**config.mk**
```make
export PLATFORM = ihp-sg13g2
export DESIGN_NAME = ecc_decoder_pipe
export DESIGN_NICKNAME = d
export VERILOG_FILES = /design/src/rtl/ecc_pkg.sv /design/src/rtl/ecc_decoder_pipe_parity_gen.sv /design/src/rtl/ecc_decoder_pipe.sv
export SDC_FILE = /design/constraint.sdc
export NUM_CORES = 1
export LEC_CHECK = 0
export BUFFER_PORTS_ARGS = -buffer_cell sg13g2_buf_2
export CORE_MARGIN = 18
export CORE_UTILIZATION = 25
export CTS_BUF_LIST = sg13g2_buf_8
export DETAILED_ROUTE_END_ITERATION = 8
export GPL_ROUTABILITY_DRIVEN = 0
export PLACE_DENSITY = 0.44
export SETUP_SLACK_MARGIN = 0.02
export SYNTH_ARGS = -nofsm -noshare
export SYNTH_HDL_FRONTEND = slang
export SYNTH_SLANG_ARGS = --single-unit
```
**constraint.sdc**
```tcl
create_clock -name clk -period 3.1 [get_ports clk]
set_input_delay 0.62 -clock clk [delete_from_list [all_inputs] [get_ports clk]]
set_output_delay 0.62 -clock clk [all_outputs]
set_load 0.05 [all_outputs]
```
**src/rtl/ecc_pkg.sv**
```systemverilog
// Shared SECDED definitions: width codes, per-size geometry and H column tables.
// Tables are indexed by MSB-aligned bit position, matching the Encoder's Enc_Out layout.
package ecc_pkg;

    localparam int unsigned WORD_W = 32;

    typedef enum logic [1:0] {
        CW_SMALL  = 2'b00,
        CW_MEDIUM = 2'b01,
        CW_LARGE  = 2'b10
    } cw_e;

    typedef enum logic [1:0] {
        ERR_NONE   = 2'd0,
        ERR_CORR   = 2'd1,
        ERR_UNCORR = 2'd2
    } err_e;

    localparam int unsigned N_S = 8;
    localparam int unsigned K_S = 4;
    localparam int unsigned P_S = 4;
    localparam int unsigned N_M = 16;
    localparam int unsigned K_M = 11;
    localparam int unsigned P_M = 5;
    localparam int unsigned N_L = 32;
    localparam int unsigned K_L = 26;
    localparam int unsigned P_L = 6;

    // Data-bit columns, element [i] belongs to data bit i (LSB of the data field).
    // All columns have odd weight, so any double error gives an even, non-column syndrome.
    localparam logic [3:0][5:0]  H_S = {6'h07, 6'h0E, 6'h0B, 6'h0D};
    localparam logic [10:0][5:0] H_M = {6'h1F, 6'h1C, 6'h1A, 6'h19, 6'h16, 6'h15,
                                        6'h13, 6'h0E, 6'h0D, 6'h0B, 6'h07};
    localparam logic [25:0][5:0] H_L = {6'h3E, 6'h3D, 6'h3B, 6'h37, 6'h2F, 6'h1F,
                                        6'h38, 6'h34, 6'h32, 6'h31, 6'h2C, 6'h2A,
                                        6'h29, 6'h26, 6'h25, 6'h23, 6'h1C, 6'h1A,
                                        6'h19, 6'h16, 6'h15, 6'h13, 6'h0E, 6'h0D,
                                        6'h0B, 6'h07};

    // Syndrome produced by a single flip at aligned position pos; 0 where the size has no bit.
    function automatic logic [5:0] h_col(input cw_e cw, input int unsigned pos);
        int unsigned base;
        int unsigned np;
        logic [5:0]  col;
        col = '0;
        case (cw)
            CW_SMALL:  begin base = WORD_W - N_S; np = P_S; end
            CW_MEDIUM: begin base = WORD_W - N_M; np = P_M; end
            default:   begin base = WORD_W - N_L; np = P_L; end
        endcase
        if (pos >= base + np) begin
            case (cw)
                CW_SMALL:  col = H_S[pos - base - np];
                CW_MEDIUM: col = H_M[pos - base - np];
                default:   col = H_L[pos - base - np];
            endcase
        end else if (pos >= base) begin
            col = 6'(1) << (pos - base);
        end
        return col;
    endfunction

    function automatic logic is_data_bit(input cw_e cw, input int unsigned pos);
        int unsigned k;
        case (cw)
            CW_SMALL:  k = K_S;
            CW_MEDIUM: k = K_M;
            default:   k = K_L;
        endcase
        return pos >= WORD_W - k;
    endfunction

endpackage

```
**src/rtl/ecc_decoder_pipe_parity_gen.sv**
```systemverilog
// Combinational Encoder parity over the data bits of an MSB-aligned codeword.
module ecc_parity_gen
    import ecc_pkg::*;
(
    input  logic [31:0] i_data,
    input  cw_e         i_cw,
    output logic [5:0]  o_parity
);

    always_comb begin
        o_parity = '0;
        for (int unsigned j = 0; j < WORD_W; j++) begin
            if (i_data[j] && is_data_bit(i_cw, j)) begin
                o_parity = o_parity ^ h_col(i_cw, j);
            end
        end
    end

endmodule

```
**src/rtl/ecc_decoder_pipe.sv**
```systemverilog
// 3-stage SECDED decoder: align, syndrome, correct/extract; single stall-wide advance.
module ecc_decoder_pipe
    import ecc_pkg::*;
#(
    parameter int unsigned AMBA_WORD = 32,
    parameter int unsigned CNT_W     = 16
) (
    input  logic                 clk,
    input  logic                 rst,
    input  logic                 in_valid,
    output logic                 in_ready,
    input  logic [AMBA_WORD-1:0] DATA_IN,
    input  logic [1:0]           CODEWORD_WIDTH,
    output logic                 out_valid,
    input  logic                 out_ready,
    output logic [AMBA_WORD-1:0] DATA_OUT,
    output logic [1:0]           NUM_OF_ERRORS,
    input  logic                 clr_cnt,
    output logic [CNT_W-1:0]     CORR_CNT,
    output logic [CNT_W-1:0]     UNCORR_CNT
);

    logic        w_adv;
    logic        w_fire;
    cw_e         w_cw_in;
    logic [31:0] w_aligned;
    logic [5:0]  w_parity;
    logic [5:0]  w_recv_par;
    logic [31:0] w_flip;
    logic [31:0] w_fixed;
    err_e        w_err;
    logic [31:0] w_data_out;

    logic        r_s0_valid;
    logic [31:0] r_s0_word;
    cw_e         r_s0_cw;
    logic        r_s1_valid;
    logic [31:0] r_s1_word;
    cw_e         r_s1_cw;
    logic [5:0]  r_s1_syn;

    assign w_adv    = !out_valid || out_ready;
    assign in_ready = w_adv;
    assign w_fire   = out_valid && out_ready;

    always_comb begin
        w_cw_in   = CW_LARGE;
        w_aligned = DATA_IN;
        case (CODEWORD_WIDTH)
            2'b00: begin w_cw_in = CW_SMALL;  w_aligned = {DATA_IN[7:0], 24'b0};  end
            2'b01: begin w_cw_in = CW_MEDIUM; w_aligned = {DATA_IN[15:0], 16'b0}; end
            default: ;
        endcase
    end

    always_ff @(posedge clk) begin
        if (!rst) begin
            r_s0_valid <= 1'b0;
            r_s0_word  <= '0;
            r_s0_cw    <= CW_SMALL;
        end else if (w_adv) begin
            r_s0_valid <= in_valid;
            r_s0_word  <= w_aligned;
            r_s0_cw    <= w_cw_in;
        end
    end

    ecc_parity_gen u_parity_gen (
        .i_data   (r_s0_word),
        .i_cw     (r_s0_cw),
        .o_parity (w_parity)
    );

    always_comb begin
        case (r_s0_cw)
            CW_SMALL:  w_recv_par = {2'b0, r_s0_word[27:24]};
            CW_MEDIUM: w_recv_par = {1'b0, r_s0_word[20:16]};
            default:   w_recv_par = r_s0_word[5:0];
        endcase
    end

    always_ff @(posedge clk) begin
        if (!rst) begin
            r_s1_valid <= 1'b0;
            r_s1_word  <= '0;
            r_s1_cw    <= CW_SMALL;
            r_s1_syn   <= '0;
        end else if (w_adv) begin
            r_s1_valid <= r_s0_valid;
            r_s1_word  <= r_s0_word;
            r_s1_cw    <= r_s0_cw;
            r_s1_syn   <= w_parity ^ w_recv_par;
        end
    end

    // Positions outside the current size have a zero column and can never match a nonzero syndrome.
    always_comb begin
        w_flip = '0;
        for (int unsigned j = 0; j < WORD_W; j++) begin
            if (r_s1_syn != '0 && h_col(r_s1_cw, j) == r_s1_syn) begin
                w_flip[j] = 1'b1;
            end
        end
        w_fixed = r_s1_word ^ w_flip;
        if (r_s1_syn == '0) begin
            w_err = ERR_NONE;
        end else if (w_flip != '0) begin
            w_err = ERR_CORR;
        end else begin
            w_err = ERR_UNCORR;
        end
        case (r_s1_cw)
            CW_SMALL:  w_data_out = {28'b0, w_fixed[31:28]};
            CW_MEDIUM: w_data_out = {21'b0, w_fixed[31:21]};
            default:   w_data_out = {6'b0, w_fixed[31:6]};
        endcase
    end

    always_ff @(posedge clk) begin
        if (!rst) begin
            out_valid     <= 1'b0;
            DATA_OUT      <= '0;
            NUM_OF_ERRORS <= '0;
        end else if (w_adv) begin
            out_valid     <= r_s1_valid;
            DATA_OUT      <= w_data_out;
            NUM_OF_ERRORS <= w_err;
        end
    end

    always_ff @(posedge clk) begin
        if (!rst || clr_cnt) begin
            CORR_CNT   <= '0;
            UNCORR_CNT <= '0;
        end else if (w_fire) begin
            if (NUM_OF_ERRORS == ERR_CORR && CORR_CNT != '1) begin
                CORR_CNT <= CORR_CNT + CNT_W'(1);
            end
            if (NUM_OF_ERRORS == ERR_UNCORR && UNCORR_CNT != '1) begin
                UNCORR_CNT <= UNCORR_CNT + CNT_W'(1);
            end
        end
    end

endmodule

```
Word-level counts from Yosys, hierarchy flattened
Memories as Yosys holds them, arrays and structs flattened.
Cells that the tools add are included.
- bits in registers: 143
- memory bits (read-only): 18432
- output and inout bits: 68
- word-level logic and storage cells: 1489
- memories kept: 128
- $add $sub $neg: 164
- $lt $le $gt $ge: 352
- eq/ne operators: 39
- shifts and indexed selects: 64
- multiplexer cells: 618
- bitwise operators: 33
- reduce and logical (&&, ||, !) cells: 79
- memories (name ; words ; width ; read ports ; clocked after Yosys merged registers in ; wr ports ; RTL line ; source):
    (name not given) ; 32 ; 6 ; 1 ; 0 ; 0 ; ecc_pkg.sv:55 ; default: col = H_L[pos - base - np];
    (name not given) ; 32 ; 6 ; 1 ; 0 ; 0 ; ecc_pkg.sv:55 ;
    (name not given) ; 32 ; 6 ; 1 ; 0 ; 0 ; ecc_pkg.sv:55 ;
    (name not given) ; 32 ; 6 ; 1 ; 0 ; 0 ; ecc_pkg.sv:55 ;
    (name not given) ; 32 ; 6 ; 1 ; 0 ; 0 ; ecc_pkg.sv:55 ;
    (name not given) ; 32 ; 6 ; 1 ; 0 ; 0 ; ecc_pkg.sv:55 ;
    122 more memories ; - ; - ; - ; - ; - ; - ;
- operator list (kind ; count):
    $ge A5 B32 Y1 const A ; 80
    $mux W6 ; 383
    $lt A32 B3 Y1 const B ; 64
    $lt A32 B5 Y1 const B ; 64
    $lt A32 B6 Y1 const B ; 64
    $mux W32 ; 64
    $shl A1 B32 Y6 const A ; 64
    $sub A32 B32 Y32 ; 64
    $ge A4 B32 Y1 const A ; 40
    $add A32 B32 Y32 ; 33
    $sub A5 B32 Y32 const A ; 32
    $pmux W6 S2 ; 65
    $bmux W6 S2 ; 64
    $ge A3 B32 Y1 const A ; 20
    $sub A4 B32 Y32 const A ; 16
    $ge A1 B32 Y1 const A ; 10
    $ge A2 B32 Y1 const A ; 10
    $sub A3 B32 Y32 const A ; 8
    $eq A6 B6 Y1 ; 32
    $xor A6 B6 Y6 ; 32
    $sub A1 B32 Y32 const A ; 4
    $sub A2 B32 Y32 const A ; 4
    $logic_and A1 B1 Y1 ; 67
    $pmux W32 S2 ; 1
    18 further kinds ; 64

Logic depth before layout (Yosys ltp)
Gate-level depths: netlist of the first run.
- depth after elaboration: 76
- gate-level depth with buffers: 11
- mapped depth without buffers: 9

Modules after synthesis
Synthesis of the first run repeated with hierarchy kept, for this count alone.
- cell total of the unflattened synthesis: 1042
- area, all modules: 15432.2 µm²
- modules (own cells, without submodules) (module ; times used ; cells each ; area an instance (µm²)):
    ecc_decoder_pipe ; 1 ; 913 ; 13895.5
    ecc_parity_gen ; 1 ; 129 ; 1536.6

Least setup slack after synthesis of the first run
OpenSTA, ideal clock, no wires.
- path type: input -> output
- from: in out_ready
- to: out in_ready
- arrival time: 1.279 ns
- required time: 2.480 ns
- setup slack: 1.201 ns
- cell stages on the path: 5
- buffers on the path: 3
- cell sequence: nor2b_1 buf_1 inv_1 buf_1 buf_1
- longest elaborated chain between the ends: 1
- ends and longest elaborated chain (element ; RTL line ; source):
    start: declaration ; ecc_decoder_pipe.sv:15 ; input logic out_ready,
    $logic_or A1 B1 Y1 ; ecc_decoder_pipe.sv:42 ; assign w_adv = !out_valid || out_ready;
    end: declaration ; ecc_decoder_pipe.sv:11 ; output logic in_ready,
Every way passes these cells.

Final worst setup path of the first run
- from: reg r_s1_cw[0]
- to: reg DATA_OUT[2]
- longest elaborated chain between the ends: 13
- elaborated cells on any way between the ends: 58
- ends and longest elaborated chain (element ; RTL line ; source):
    start: declaration ; ecc_decoder_pipe.sv:39 ; cw_e r_s1_cw;
    start signal: assignment ; ecc_decoder_pipe.sv:91 ; r_s1_cw <= r_s0_cw;
    $eq A2 B1 Y1 / $logic_not A2 Y1 (equally long branches) ; ecc_pkg.sv:46, ecc_pkg.sv:52, ecc_decoder_pipe.sv:112 ;
    $pmux W5 S2 ; ecc_pkg.sv:46 ; case (cw)
    $sub A4 B32 Y32 / $sub A5 B32 Y32 (equally long branches) ; ecc_pkg.sv:54, ecc_pkg.sv:55, ecc_pkg.sv:58 ;
    $sub A32 B32 Y32 ; ecc_pkg.sv:53, ecc_pkg.sv:54, ecc_pkg.sv:55 ;
    $mem_v2 Z32 W6 / $mem_v2 Z16 W6 (equally long branches) ; - ;
    $mux W6 (on tied branches) ; ecc_pkg.sv:55, ecc_pkg.sv:54 ;
    $pmux W6 S2 ; ecc_pkg.sv:52 ; case (cw)
    $mux W6 ; ecc_pkg.sv:51 ; if (pos >= base + np) begin
    $eq A6 B6 Y1 ; ecc_decoder_pipe.sv:100 ; if (r_s1_syn != '0 && h_col(r_s1_cw, j) == r_s1_syn) begin
    $logic_and A1 B1 Y1 ; ecc_decoder_pipe.sv:100 ;
    $mux W1 ; ecc_decoder_pipe.sv:100 ;
    $xor A32 B32 Y32 ; ecc_decoder_pipe.sv:104 ; w_fixed = r_s1_word ^ w_flip;
    $pmux W26 S2 (*) ; ecc_decoder_pipe.sv:112 ; case (r_s1_cw)
    end signal: assignment ; ecc_decoder_pipe.sv:126 ; DATA_OUT <= w_data_out;
    end: declaration ; ecc_decoder_pipe.sv:16 ; output logic [AMBA_WORD-1:0] DATA_OUT,
Every way passes the cells marked *; elsewhere a longest branch is shown, timed or not. The select of a mux whose other input is x is not followed.
A chain may end at the register's enable or synchronous reset.

==> impl_metrics.ini, run 1 <==
[run_status]
status = finished, violations left
violations = fanout limit

[finish]
design_area_sq_um = 18400
utilization = 0.300
n_antenna_cell = 0
area.sequential_sq_um = 6420
multi_input_area_sq_um = 8010
area_growth_pct = 17.6
drive_gt1_frac = 0.113
fin_cells = 1357
fillCellCount = 4217
final_nets = 1395

[drt]
via_count = 7751
wl_per_cell_um = 28.3
ant_nets = 0
drc = 0
routed_via_density = 5.71
dr.pass1.iters = 4
first_iter_violations = 367
wl_mm = 38.4

[sta]
rsz0062_at_grt = false
relSlewSlack = 0.790
finalCritPeriodShare = 0.677
maxSlewViolCount = 0
max_freq_mhz = 476
fin_ws_ps = 1000
setup_viol = 0
finClkSkew_ps = 10.9
finalHoldViolations = 0
worstMarginPinSlew_ps = 527
setup_tns_ps = 0
hold_ws_ps = 295
period_needed_ps = 2100
drv_fanout = 1

[global_route]
grt.total_usage = 0.0617
antenna_found_initial = 0
grt_max_degree = 17
grt_pass1_vias = 8100
grt_pass1_wl_mm = 57.2
grt_overflow = 0

[place]
dp_slack_ps = 969
placed_cells = 1305
placed_area_sq_um = 17200
dp_hpwl_mm = 30.5
numPortBuffers = 100

[clocking]
cts_buffers = 49
cts.sinks = 131
postCtsSetupRepairBufs = 0
path_clk_slew_ps = 30
post_cts_resized = 0
insertion_delay_ps = 310
hold_buffers = 0
cts-root-buf = buf_8
cts_max_level = 5
cts_tree = done
cts_buffer_depth = 3

[job]
maxCapViolations = 0

[setup_path]
cp_max_fo = 8
slowest_delay_ps = 490
cp_slowest_cell = nor2b_1
crit_start = r_s1_cw[0]
reg2reg_from = r_s1_cw[0]
crit_required_ps = 3280
cp_cell_sequence = buf_1 > nor2b_1 > a21o_1 > a22oi_1 > nor3_1 > xor2_1 > o21ai_1 > o21ai_1 > o21ai_1 > nor2_1
cp-end-kind = flip-flop
cp_data_arrival_time_ps = 2280
start_kind = flip-flop
cpMostUsedCell = o21ai_1
criticalPathCategory = flip-flop to flip-flop

[floorplan]
rows = 65
start_util = 0.255
die_h_um = 286
die-area_sq_um = 81800
io_pins = 107
die_w_um = 286
fp.coreArea_sq_um = 61300
num_tap_cells = 0

[power_and_ir_drop]
p_leak_nw = 2740
p_total_mw = 5.20
vdd_ir_drop_max_mv = 6.58
power.density_nw_per_um2 = 283

[synth]
synth_area_per_cell_sq_um = 14.5
netlist_area_sq_um = 15600
ys_seq_area_frac = 0.411
netlist_instances = 1081
synth_seq_cells = 131
synth_warnings = 1
ys_types = 34

[worst_hold_path]
hold_path_class = flip-flop to flip-flop
worstHoldStart = r_s1_valid
cells in the final DEF, fill, tap and decap left out, drive strengths merged, types with 41 or more instances in the layout:
cell,n
a21oi,114
nand3,50
nor2,121
dfrbpq,131
tiehi,131
nand2,135
xnor2,99
buf,250
xor2,41
nor3,47
worst paths after layout:
check | endpoint | slack (ps) | cells after the start
worst min register to register | r_s1_valid | 290 | 2
worst min-delay path | r_s1_valid | 290 | 2
worst max register to register | DATA_OUT[2] | 1000 | 10
worst max-delay path | DATA_OUT[2] | 1000 | 10
area by class of cell:
class | count | share of cell area
Timing Repair Buffer | 201 | 0.0895
Clock buffer | 49 | 0.0629
Tie cell | 137 | 0.0541
Inverter | 26 | 0.00780
Sequential cell | 131 | 0.349
Multi-Input combinational cell | 810 | 0.436
Clock inverter | 3 | 0.000889
logic make-up after synthesis:
| kind of cell | synth area share |
|---|---|
| AO/OA/AOI/OAI | 0.135 |
| XOR/XNOR | 0.130 |
| buffers and inverters | 0.0761 |
| flip-flops | 0.411 |
| multiplexers | 0.00941 |
| other | 0.000929 |
| AND/OR/NAND/NOR | 0.237 |
cells in the mapped netlist (all sizes together):
master / instances / share of area
and2: 19 / 0.011
nor2b: 16 / 0.0093
xnor2: 99 / 0.092
nand4: 10 / 0.0070
mux2: 8 / 0.0094
buf: 112 / 0.067
o21ai: 37 / 0.021
dfrbpq: 131 / 0.41
or4: 1 / 0.00093
xor2: 41 / 0.038
tiehi: 1 / 0.00046
nor2: 121 / 0.056
and4: 3 / 0.0028
a21o: 5 / 0.0041
inv: 26 / 0.0092
a22oi: 36 / 0.025
nor4: 9 / 0.0063
nand2: 135 / 0.063
a21oi: 114 / 0.066
a221oi: 20 / 0.019
or2: 6 / 0.0035
or3: 3 / 0.0024
tielo: 1 / 0.00046
nand2b: 24 / 0.014
and3: 3 / 0.0024
nor3: 47 / 0.027
nand3b: 3 / 0.0024
nand3: 50 / 0.029
power by group:
part           internal, mW  switching [mW]  total (mW)
logic                 0.371           0.636        1.01
registers              2.39          0.0664        2.46
clock network          1.16           0.579        1.74
flip-flops by register name, summed over array words and instances, names as in the netlist:
register / flops
r_s0_word: 32
DATA_OUT: 26
r_s1_word: 26
CORR_CNT: 16
UNCORR_CNT: 16
r_s1_syn: 6
NUM_OF_ERRORS: 2
r_s0_cw: 2
r_s1_cw: 2
out_valid: 1
r_s0_valid: 1
r_s1_valid: 1
metal layers:
| metal | routed length, um | global-route usage |
|---|---|---|
| Metal2 | 19600 | 0.144 |
| Metal3 | 18300 | 0.106 |
| Metal4 | 524 | 0.000210 |
| Metal5 | 0 | 0 |
critical path, delay by kind of cell (launching register included):
family / cells / cell delay (ps)
AO/OA/AOI/OAI: 5 / 620
XOR/XNOR: 1 / 290
buffers and inverters: 1 / 170
flip-flops: 1 / 180
AND/OR/NAND/NOR: 3 / 720
Power figures use the tool's default switching activity.
==> run 2, diff against run 1 <==
- clock period: 3.1 -> 1.96 ns (I/O delays scaled with it)
==> run 2 against run 1 <==
The flow still finishes with violations (fanout limit). Power is 60% higher. Non-clock buffer count is 38 higher. Die area stayed put. Global-route usage is 0.16 points higher. Count of clock-buffer cells in the layout stayed put. Critical path depth is 1 higher. Worst hold slack worse by 7.4 ps. Via count is 2.6% higher. Cell count is 2.8% higher. Routed wire length is 2.5% higher. Critical path type unchanged.
==> impl_metrics.ini, run 2 (synthesis results as in run 1) <==
[setup_path]
cp-end-kind = flip-flop
cp_slowest_cell = dfrbpq_1
crit_required_ps = 2140
criticalPathCategory = flip-flop to flip-flop
critPathTopFamily = simple AND/OR/NAND/NOR gates
cp_max_fo = 7
slowest_delay_ps = 250
cp_num_buf_inv = 3
cp_data_arrival_time_ps = 1970
cp_cell_sequence = buf_1 > nor2_1 > buf_1 > nand3_1 > a21oi_1 > o21ai_1 > nand3_1 > nor4_1 > buf_1 > nand3_1 > nand2_1
start_kind = flip-flop

[clocking]
hold_buffers = 0
insertion_delay_ps = 310
post_cts_resized = 0
cts.sinks = 131
cts-root-buf = buf_8
path_clk_slew_ps = 20
cts_tree = done
cts_max_level = 5
postCtsSetupRepairBufs = 0
cts_buffer_depth = 3
cts_buffers = 49

[power_and_ir_drop]
p_leak_nw = 2720
power.density_nw_per_um2 = 445
p_total_mw = 8.31
vdd_ir_drop_max_mv = 23.7

[place]
numPortBuffers = 100
dp_hpwl_mm = 31.8

[worst_hold_path]
hold_path_class = primary input to flip-flop

[global_route]
metal3_usage = 0.112
grt.total_usage = 0.0633
grt_pass1_vias = 8515
grt_overflow = 0
grt_pass1_wl_mm = 59.0
grt_use_metal4 = 0.00179
grt_max_degree = 17
grt_use_metal2 = 0.143
top_usage_layer = Metal2
antenna_found_initial = 0

[floorplan]
die-area_sq_um = 81800
io_pins = 107
rows = 65
die_h_um = 286
num_tap_cells = 0
fp.coreArea_sq_um = 61300
start_util = 0.255
die_w_um = 286

[sta]
finalCritPeriodShare = 0.912
finClkSkew_ps = 11.2
setup_viol = 0
maxSlewViolCount = 0
period_needed_ps = 1790
worstMarginPinSlew_ps = 371
drv_fanout = 1
rsz0062_at_grt = false
setup_tns_ps = 0
relSlewSlack = 0.852
max_freq_mhz = 559
finalHoldViolations = 0

[drt]
via_count = 7950
wl_per_cell_um = 28.2
routed_via_density = 5.70
drc = 0
dr.pass1.iters = 4
wl_metal3_mm = 19.0
wl_mm = 39.4
wl_metal2_mm = 19.4
ant_nets = 0
wl_metal4_um = 959
first_iter_violations = 381

[finish]
multi_input_area_sq_um = 8010
final_nets = 1433
drive_gt1_frac = 0.119
n_antenna_cell = 0
largest_register_ffs = 32
top_register = r_s0_word
fillCellCount = 4265
final_cell_mix = nand2_1, dfrbpq_1, tiehi
final_common_cell = nand2_1
area_growth_pct = 19.5
biggestRegsByFlops = r_s0_word: 32 flops, DATA_OUT: 26 flops, r_s1_word: 26 flops
area.sequential_sq_um = 6420

[job]
maxCapViolations = 0

[run_status]
violations = fanout limit
status = finished, violations left
-- run 2: cell types whose count changed in the layout (fill, tap and decap cells not counted) --
cell,before,now
nor3_2,0,1
buf_1,99,126
nor3_1,47,46
buf_2,102,113
-- run 2: path summary, 6_finish.rpt --
path         startpoint          endpoint  slack, ps  depth (start not counted)
max          r_s1_cw[1]  NUM_OF_ERRORS[1]        170                         11
min            in_valid        r_s0_valid        290                          3
min reg2reg  r_s0_valid        r_s1_valid        290                          2
max reg2reg  r_s1_cw[1]  NUM_OF_ERRORS[1]        170                         11
-- run 2: cell type report --
type | instances | share of cell area
inverter | 26 | 0.00767
clock buffer | 49 | 0.0619
clock inverter | 3 | 0.000874
sequential | 131 | 0.344
tie | 137 | 0.0532
timing repair buffer | 239 | 0.104
multi-input combinational | 810 | 0.429
-- run 2: routing by layer --
layer | up-vias | share of wire
Metal1 | 4216 | -
Metal2 | 3604 | 0.49
Metal3 | 130 | 0.48
Metal4 | 0 | 0.024
Metal5 | - | 0
-- run 2: power by group --
| part | internal, mW | switching [mW] | total (mW) |
|---|---|---|---|
| Combinational | 0.632 | 1.05 | 1.68 |
| Sequential | 3.78 | 0.0982 | 3.88 |
| Clock | 1.83 | 0.917 | 2.75 |
| Total | 6.24 | 2.07 | 8.31 |
-- run 2: tightest hold or removal path: stages --
cell	delay [ps]
buf_2	70
nand2_1	30
a21oi_1	50
-- run 2: stage by stage --
| step | hold WS (ps) | cell area, sq um | setup WS (ps) | std cells | util |
|---|---|---|---|---|---|
| 4_1_cts | 260 | 18700 | 160 | 1395 | 0.304 |
| 2_1_floorplan | 273 | 16600 | 405 | 1216 | - |
| 3_5_place_dp | 289 | 17500 | 173 | 1343 | 0.285 |
| 6_report | 287 | 18700 | 172 | 1395 | 0.305 |
| 5_1_grt | 257 | 18700 | 34.7 | 1395 | 0.305 |
| 3_3_place_gp | 283 | 17500 | 80.3 | 1343 | 0.285 |
==> run 3, diff against run 2 <==
- CORE_UTILIZATION: 25 -> 61
- PLACE_DENSITY: 0.44 -> 0.88
==> run 3 against run 2 <==
The run still ends with fanout limit unresolved. Final area is 0.79% lower. Die area shrank 53%. Cell count decreased by 1.4%. Critical path type unchanged.
==> impl_metrics.ini, run 3 (synthesis results as in run 1) <==
[setup_path]
crit_required_ps = 2140
cp_max_fo = 5
slowest_delay_ps = 270
critPathTopFamily = XOR/XNOR gates
cp-end-kind = flip-flop
cp_data_arrival_time_ps = 1920
cp_num_buf_inv = 0
cpMostUsedCell = xnor2_1
reg2reg_slack_ps = 220
cp_cell_sequence = xnor2_1 > xnor2_1 > xnor2_1 > xnor2_1 > or3_1 > nand4_1 > xnor2_1 > a22oi_1 > nor2_1
criticalPathCategory = flip-flop to flip-flop
start_kind = flip-flop
cp_slowest_cell = xnor2_1

[global_route]
antenna_found_initial = 0
grt_pass1_wl_mm = 56.6
grt_pass1_vias = 8294
grt.total_usage = 0.125
grt_overflow = 0
grt_max_degree = 17

[sta]
finalHoldViolations = 0
max_freq_mhz = 575
period_needed_ps = 1740
worstMarginPinSlew_ps = 364
relSlewSlack = 0.855
setup_tns_ps = 0
drv_fanout = 1
finalCritPeriodShare = 0.888
setup_viol = 0
maxSlewViolCount = 0
finClkSkew_ps = 11.5
rsz0062_at_grt = false

[drt]
ant_nets = 0
wl_per_cell_um = 26.2
via_count = 8622
drc = 0
dr.pass1.iters = 5
routed_via_density = 6.27
first_iter_violations = 739
wl_mm = 36.0

[floorplan]
die-area_sq_um = 38400
num_tap_cells = 0
die_w_um = 196
rows = 42
fp.coreArea_sq_um = 25300
io_pins = 107
die_h_um = 196
start_util = 0.618

[finish]
fin_cells = 1375
multi_input_area_sq_um = 8010
area.sequential_sq_um = 6420
fillCellCount = 1139
drive_gt1_frac = 0.116
area_growth_pct = 18.6
final_cell_mix = nand2_1, dfrbpq_1, tiehi
design_area_sq_um = 18500
final_nets = 1413
final_common_cell = nand2_1
top_register = r_s0_word
n_antenna_cell = 0
largest_register_ffs = 32
biggestRegsByFlops = r_s0_word: 32 flops, DATA_OUT: 26 flops, r_s1_word: 26 flops

[power_and_ir_drop]
intPower_mw = 6.22
p_clk_frac = 0.332
p_total_mw = 8.25
p_seq_frac = 0.470
power.density_nw_per_um2 = 445
swShare = 0.246
p_sw_mw = 2.03
combPwrFrac = 0.198
p_leak_nw = 537
vdd_ir_drop_max_mv = 11.3

[place]
numPortBuffers = 100
placed_cells = 1323
dp_hpwl_mm = 27.1
placed_area_sq_um = 17400

[clocking]
cts_buffers = 49
path_clk_slew_ps = 30
insertion_delay_ps = 310
cts_buffer_depth = 3
cts.sinks = 131
cts_max_level = 5
post_cts_resized = 0
cts-root-buf = buf_8
cts_tree = done
hold_buffers = 0
postCtsSetupRepairBufs = 0

[worst_hold_path]
hold_path_class = primary input to flip-flop

[run_status]
violations = fanout limit
status = finished, violations left

[job]
maxCapViolations = 0
==> run 3: changes by cell type in the layout (fill, tap and decap cells not counted), sizes merged <==
cell  previous run  this run
buf            288       268
==> run 3: through the flow <==
step	hold WS, ps	setup slack (ps)	util
after global placement	287	306	0.686
after global routing	252	47.1	0.733
after floorplan	273	405	-
after detailed placement	294	252	0.686
final	286	220	0.733
after CTS	272	237	0.733
==> run 3: cell type report <==
cell class | instances | share of cell area
Clock buffer | 49 | 0.0624
Clock inverter | 3 | 0.000881
Inverter | 26 | 0.00773
Multi-Input combinational cell | 810 | 0.432
Sequential cell | 131 | 0.346
Tie cell | 137 | 0.0537
Timing Repair Buffer | 219 | 0.0971
==> run 3: path summary, 6_finish.rpt <==
path | start | endpoint | depth (start not counted)
worst min register to register | r_s1_word[26] | r_s1_word[26] | 2
worst max register to register | r_s0_word[19] | r_s1_syn[5] | 9
worst max-delay path | r_s0_word[19] | r_s1_syn[5] | 9
worst min-delay path | DATA_IN[3] | r_s0_word[3] | 3
==> run 3: metal layers <==
layer | up-vias | routed length [um] | global-route usage
Metal1 | 4186 | - | -
Metal2 | 3920 | 17900 | 0.328
Metal3 | 500 | 15100 | 0.184
Metal4 | 16 | 2900 | 0.00691
Metal5 | - | 62 | 0
==> run 3: power groups by stage <==
| stage | registers, mW | clock network, mW | logic, mW |
|---|---|---|---|
| 6_report | 3.88 | 2.74 | 1.63 |
| 5_1_grt | 3.89 | 2.88 | 1.76 |
| 4_1_cts | 3.88 | 2.74 | 1.58 |
| 3_5_place_dp | 3.91 | 0 | 1.56 |
| 3_3_place_gp | 3.90 | 0 | 1.53 |
| 2_1_floorplan | 3.90 | 0 | 1.18 |
==> run 3: worst register-to-register path, delay by kind of cell (launching register included) <==
family | cells | stage delay (ps)
AOI/OAI and AO/OA | 1 | 80
xor gates and xnor gates | 5 | 960
DFF | 1 | 250
and+or+nand+nor | 3 | 330
